### src/rtl/vga_frame_scanner.sv
// vga_frame_scanner: 640x480@60 VGA timing, 2x-doubled frame-buffer reads, pixel-aligned rgb/sync.
// Ports: clk, reset (async, active-high); fb_addr -> frame buffer, fb_data <- frame buffer;
//   rgb/hsync/vsync/video_on -> VGA pins; frame_start pulses when (h,v) wraps to (0,0);
//   test_pattern selects colour bars, present only with VGA_TEST_PATTERN_EN defined.
module vga_frame_scanner #(
  parameter int CLK_DIV  = 4,
  parameter int H_ACTIVE = 640,
  parameter int H_FP     = 16,
  parameter int H_SYNC   = 96,
  parameter int H_BP     = 48,
  parameter int V_ACTIVE = 480,
  parameter int V_FP     = 10,
  parameter int V_SYNC   = 2,
  parameter int V_BP     = 33,
  parameter int FB_WIDTH = 320
) (
  input  logic        clk,
  input  logic        reset,
  output logic [16:0] fb_addr,
  input  logic [11:0] fb_data,
  output logic [11:0] rgb,
  output logic        hsync,
  output logic        vsync,
  output logic        video_on,
  output logic        frame_start
`ifdef VGA_TEST_PATTERN_EN
  ,
  input  logic        test_pattern
`endif
);
  localparam int H_TOTAL = H_ACTIVE + H_FP + H_SYNC + H_BP;
  localparam int V_TOTAL = V_ACTIVE + V_FP + V_SYNC + V_BP;
  localparam int DW = (CLK_DIV > 1) ? $clog2(CLK_DIV) : 1;
  logic [DW-1:0] div_q, div_d;
  logic [9:0] h_q, h_d, v_q, v_d;
  logic [16:0] fb_addr_q, fb_addr_d, line_base;
  logic hs1_q, hs1_d, vs1_q, vs1_d, act1_q, act1_d;
  logic [11:0] rgb_q, rgb_d, pix;
  logic hsync_q, hsync_d, vsync_q, vsync_d, video_on_q, video_on_d;
  logic tick, h_end, v_end, hs_n, vs_n, act;
`ifdef VGA_TEST_PATTERN_EN
  logic [9:0] h1_q, h1_d;
  logic [11:0] bar;
  // bar index = h1/80 as a compare chain, no divider
  always_comb begin
    h1_d = tick ? h_q : h1_q;
    bar  = h1_q < 10'd80  ? 12'hFFF :
           h1_q < 10'd160 ? 12'hFF0 :
           h1_q < 10'd240 ? 12'h0FF :
           h1_q < 10'd320 ? 12'h0F0 :
           h1_q < 10'd400 ? 12'hF0F :
           h1_q < 10'd480 ? 12'hF00 :
           h1_q < 10'd560 ? 12'h00F : 12'h000;
    pix  = test_pattern ? bar : fb_data;
  end
  always_ff @(posedge clk or posedge reset)
    if (reset) h1_q <= '0;
    else       h1_q <= h1_d;
`else
  assign pix = fb_data;
`endif
  always_comb begin
    tick  = div_q == DW'(CLK_DIV - 1);
    h_end = h_q == 10'(H_TOTAL - 1);
    v_end = v_q == 10'(V_TOTAL - 1);
    div_d = tick ? '0 : div_q + 1'b1;
    h_d   = tick ? (h_end ? '0 : h_q + 10'd1) : h_q;
    v_d   = (tick && h_end) ? (v_end ? '0 : v_q + 10'd1) : v_q;
    hs_n  = !(h_q >= 10'(H_ACTIVE + H_FP) && h_q < 10'(H_ACTIVE + H_FP + H_SYNC));
    vs_n  = !(v_q >= 10'(V_ACTIVE + V_FP) && v_q < 10'(V_ACTIVE + V_FP + V_SYNC));
    act   = h_q < 10'(H_ACTIVE) && v_q < 10'(V_ACTIVE);
    // (v>>1)*320 as (v>>1)<<8 + (v>>1)<<6; max 239*320+319 = 76799 fits 17 bits
    line_base = (FB_WIDTH == 320) ? (17'(v_q[9:1]) << 8) + (17'(v_q[9:1]) << 6)
                                  : 17'(v_q[9:1]) * 17'(FB_WIDTH);
    fb_addr_d  = (tick && act) ? line_base + 17'(h_q[9:1]) : fb_addr_q;
    hs1_d      = tick ? hs_n : hs1_q;
    vs1_d      = tick ? vs_n : vs1_q;
    act1_d     = tick ? act : act1_q;
    rgb_d      = tick ? (act1_q ? pix : 12'h000) : rgb_q;
    hsync_d    = tick ? hs1_q : hsync_q;
    vsync_d    = tick ? vs1_q : vsync_q;
    video_on_d = tick ? act1_q : video_on_q;
  end
  always_ff @(posedge clk or posedge reset)
    if (reset) begin
      div_q      <= '0;
      h_q        <= '0;
      v_q        <= '0;
      fb_addr_q  <= '0;
      hs1_q      <= 1'b1;
      vs1_q      <= 1'b1;
      act1_q     <= 1'b0;
      rgb_q      <= '0;
      hsync_q    <= 1'b1;
      vsync_q    <= 1'b1;
      video_on_q <= 1'b0;
    end else begin
      div_q      <= div_d;
      h_q        <= h_d;
      v_q        <= v_d;
      fb_addr_q  <= fb_addr_d;
      hs1_q      <= hs1_d;
      vs1_q      <= vs1_d;
      act1_q     <= act1_d;
      rgb_q      <= rgb_d;
      hsync_q    <= hsync_d;
      vsync_q    <= vsync_d;
      video_on_q <= video_on_d;
    end
  // frame_start is the wrap itself, not pipelined with the pixel path
  assign frame_start = tick && h_end && v_end;
  assign fb_addr     = fb_addr_q;
  assign rgb         = rgb_q;
  assign hsync       = hsync_q;
  assign vsync       = vsync_q;
  assign video_on    = video_on_q;
endmodule

### config.mk
export PLATFORM = ihp-sg13g2
export DESIGN_NAME = vga_frame_scanner
export DESIGN_NICKNAME = d
export VERILOG_FILES = /design/src/rtl/vga_frame_scanner.sv
export SDC_FILE = /design/constraint.sdc
export NUM_CORES = 1
export LEC_CHECK = 0
export ABC_AREA = 1
export BUFFER_PORTS_ARGS = -buffer_cell sg13g2_buf_2
export CORE_MARGIN = 20
export CORE_UTILIZATION = 51
export DETAILED_ROUTE_END_ITERATION = 7
export GPL_ROUTABILITY_DRIVEN = 0
export GPL_TIMING_DRIVEN = 0
export PLACE_DENSITY_LB_ADDON = 0.08
export SETUP_SLACK_MARGIN = 0.15
export SKIP_LAST_GASP = 1
export SLEW_MARGIN = 20
export SYNTH_ARGS = -nofsm -noshare
export SYNTH_HDL_FRONTEND = slang
export SYNTH_SLANG_ARGS = --single-unit
export TNS_END_PERCENT = 100
### constraint.sdc
create_clock -name clk -period 1.5 [get_ports clk]
set_clock_uncertainty 0.15 [all_clocks]
set_input_delay 0.3 -clock clk [delete_from_list [all_inputs] [get_ports clk]]
set_output_delay 0.3 -clock clk [all_outputs]
set_load 0.01 [all_outputs]
==> run_results.csv <==
group,metric,value,unit
clocking,clkTransAtPathRegs,30,ps
setup_path,critical_path.max_stage_delay,220,ps
sta,drv_fanout,1,
route,wl_metal3,4503,um
floorplanning,boundaryPins,47,
setup_path,cp-end-kind,"primary output",
floorplanning,rows,25,
clocking,cts_tree,"done",
route,dr.pass1.iters,4,
clocking,clock-sinks,57,
synthesis,synth_cell_type_count,27,
route,totalWireLength,10540,um
synthesis,ys_ff_latch,57,
sta,rsz0062_at_grt,"yes",
route,vias_per_cell,5.389,
pwr,internal_power,2.945,mW
setup_path,r2r_start,"h_q[0]",
run_status,status,"complete, but fails checks",
route,avgRoutedWirePerCell,21.56,um
sta,maxSlewHeadroom,89.78,%
route,wl_metal4,360,um
pwr,ir_drop,0.004481,V
floorplanning,coreArea,9435,um2
synthesis,synthTopCellsByArea,"dfrbpq_1, nand2_1, inv_1",
sta,layout_setup_ws,-184.5,ps
pwr,switchingPower,532.0,uW
setup_path,crit_top_cell,"inv_1",
final_layout,syn_to_final_growth,37.75,%
job,drv_cap,0,
setup_path,r2r_end,"h_q[9]",
floorplanning,taps,0,
pwr,clockPowerShare,38.9,%
setup_path,crit_start,"v_q[9]",
sta,worst_pin_slew,256.2,ps
route,vias,2635,
setup_path,cp-start-kind,"flop",
floorplanning,start_util,54.15,%
setup_path,required,1050,ps
floorplanning,die_height,140.1,um
synthesis,seq_area_frac_synth,54.65,%
clocking,clockBufferDepth,2,
synthesis,synth_area,5109,um2
placement,port-buffer-count,46,
pwr,p_comb_share,2.4,%
final_layout,final_nets,491,
grt,overflow,0,
sta,clock.fmax,593.7,MHz
final_layout,antennaDiodeCount,0,
route,wl_metal2,5656,um
placement,place_ws,-267.1,ps
floorplanning,die_x,140.1,um
grt,antenna_found_initial,0,
final_layout,multi_input_area,2126,um2
sta,period_share,112.3,%
pwr,p_leak,200.8,nW
pwr,power.density,494.1,nW/um2
synthesis,synth_area_leader_cell,"dfrbpq_1",
pwr,seqPwrFrac,58.7,%
grt,grt_pass1_vias,2602,
floorplanning,dieArea,19630,um2
route,drc,0,
setup_path,ff2ff_path_depth,15,
run_status,failed_checks,"fanout limit, setup timing",
clocking,clock_latency,330,ps
hold_path,hp-class,"primary input to flop",
pwr,total_power,3.478,mW
final_layout,utilization,74.60,%
clocking,cts-root-buf,"buf_4",
clocking,numCtsBuffers,17,
synthesis,yosysWarningCount,1,
grt,grt_use_total,7.403,%
setup_path,arrival,1230,ps
final_layout,register_area,2818,um2
final_layout,layout-drive-gt1-share,30.47,%
placement,place_hpwl,7039,um
sta,setup_violations,15,
pwr,swShare,15.30,%
route,antenna_left,0,
hold_path,min_path_cells,3,
sta,finalHoldViolCount,0,
grt,grt_pass1_wl,16320,um
setup_path,crit_path_cell_trace,"inv_1, nor2_1, nand3_1, nor4_2, inv_1, nor2_2, buf_2",
hold_path,worstHoldStart,"fb_data[0]",
setup_path,crit_slowest_cell,"dfrbpq_2",
clocking,cts_htree_levels,4,
synthesis,syn_area_per_cell,15.62,um2
synthesis,synth_cells,327,
setup_path,path_class,"flop to primary output",
synthesis,synth_nets,341,
synthesis,netlist.area_leader.share,54.65,%
setup_path,rrSetupSlack,-160,ps
setup_path,crit_fanout,5,
grt,grt_max_degree,17,
hold_path,hold_end,"rgb[0]",
sta,slew_viol_final,0,
final_layout,fillers,426,
route,drt-initial-drc-count,114,
sta,period_needed,1684,ps
==> area by class of cell <==
cell class	instances	share of cell area (%)
flip-flops and latches	57	40.04
multi-input cells	210	30.21
repair buffers	131	17.25
clock buffers	24	6.290
inverters	53	4.383
plain buffers	7	1.289
clock inverters	7	0.5414
==> cell usage after synthesis (all sizes together) <==
cell type,number
a21o,3
a21oi,20
a22oi,1
and2,2
buf,7
dfrbpq,57
inv,53
mux2,1
nand2,62
nand2b,5
nand3,10
nand4,6
nor2,28
nor2b,4
nor3,14
nor4,3
o21ai,28
xnor2,15
xor2,8
==> cell families (layout without fill, tap and decap cells) <==
| group | count (synthesis) | after routing | synth area share (%) |
|---|---|---|---|
| flops | 57 | 57 | 54.65 |
| buf+inv | 60 | 222 | 7.209 |
| xor+xnor | 23 | 23 | 6.534 |
| simple gates | 134 | 134 | 21.77 |
| mux | 1 | 1 | 0.3551 |
| compound gates | 52 | 52 | 9.481 |
==> cell usage in the layout, fill, tap and decap left out, types with 2 or more instances in the layout <==
master,count
nand2b_1,5
nor2_1,20
buf_1,71
nor2_2,8
and2_1,2
a21oi_1,18
nand2_1,40
nor3_2,10
buf_4,4
nor3_1,4
buf_2,55
nand2_2,22
o21ai_1,28
dlygate4sd3_1,11
inv_2,8
nand3_1,10
nor2b_2,2
nand4_1,6
nor2b_1,2
dfrbpq_2,14
xor2_1,8
a21o_1,3
buf_8,21
a21oi_2,2
inv_1,51
nor4_2,2
dfrbpq_1,43
xnor2_1,15
==> per-stage QoR <==
step           area, um2  std cells  setup TNS (ps)  hold WS (ps)
4_1_cts             6708        468          -807.2         4.863
3_5_place_dp        5655        389           -3663         113.4
5_1_grt             7038        489           -3682         7.282
3_3_place_gp        5539        373           -1043         106.8
2_1_floorplan       5122        327               0         97.75
6_report            7038        489           -1253         21.24
==> worst max-delay path: cells and delay by family (launching register included) <==
kind	cells	cell delay, ps
buf+inv	3	240
simple gates	4	450
flops	1	220
==> per-layer routing <==
metal | up-vias | share of wire (%) | global-route usage [%]
Metal5 | - | 0.20 | 0
Metal3 | 58 | 43 | 11.21
Metal2 | 1173 | 54 | 19.24
Metal1 | 1401 | - | -
Metal4 | 3 | 3.4 | 0.1910
==> flip-flops by register name (all words and copies together) (netlist names) <==
name	cells
hs1_q	1
act1_q	1
hsync	1
rgb	12
h_q	10
vsync	1
vs1_q	1
video_on	1
v_q	10
div_q	2
fb_addr	17
==> worst max-delay path by stage <==
stage | slack [ps] | endpoint | cells past startpoint
2_1_floorplan | 90 | v_q[8] | 10
3_3_place_gp | -170 | v_q[8] | 10
3_5_place_dp | -270 | fb_addr[9] | 10
4_1_cts | -160 | frame_start | 7
5_1_grt | -290 | h_q[9] | 15
6_report | -180 | frame_start | 7
==> power groups by stage <==
stage	combinational (mW)	sequential, mW	clock, mW
global placement	0.0575	2.06	0
finish	0.0843	2.04	1.35
CTS	0.0835	2.04	1.37
global route	0.0917	2.04	1.44
floorplan	0.0241	2.06	0
detailed placement	0.0654	2.06	0
==> timing repair <==
item / CTS / global route
endpoints found under the setup margin: 40 / 48
endpoints found under the hold margin: 11 / 0
pin swaps: 11 / 28
hold buffers: 11 / 0
setup buffers: 37 / 21
gates resized for setup: 36 / 37
Power figures use the tool's default switching activity.
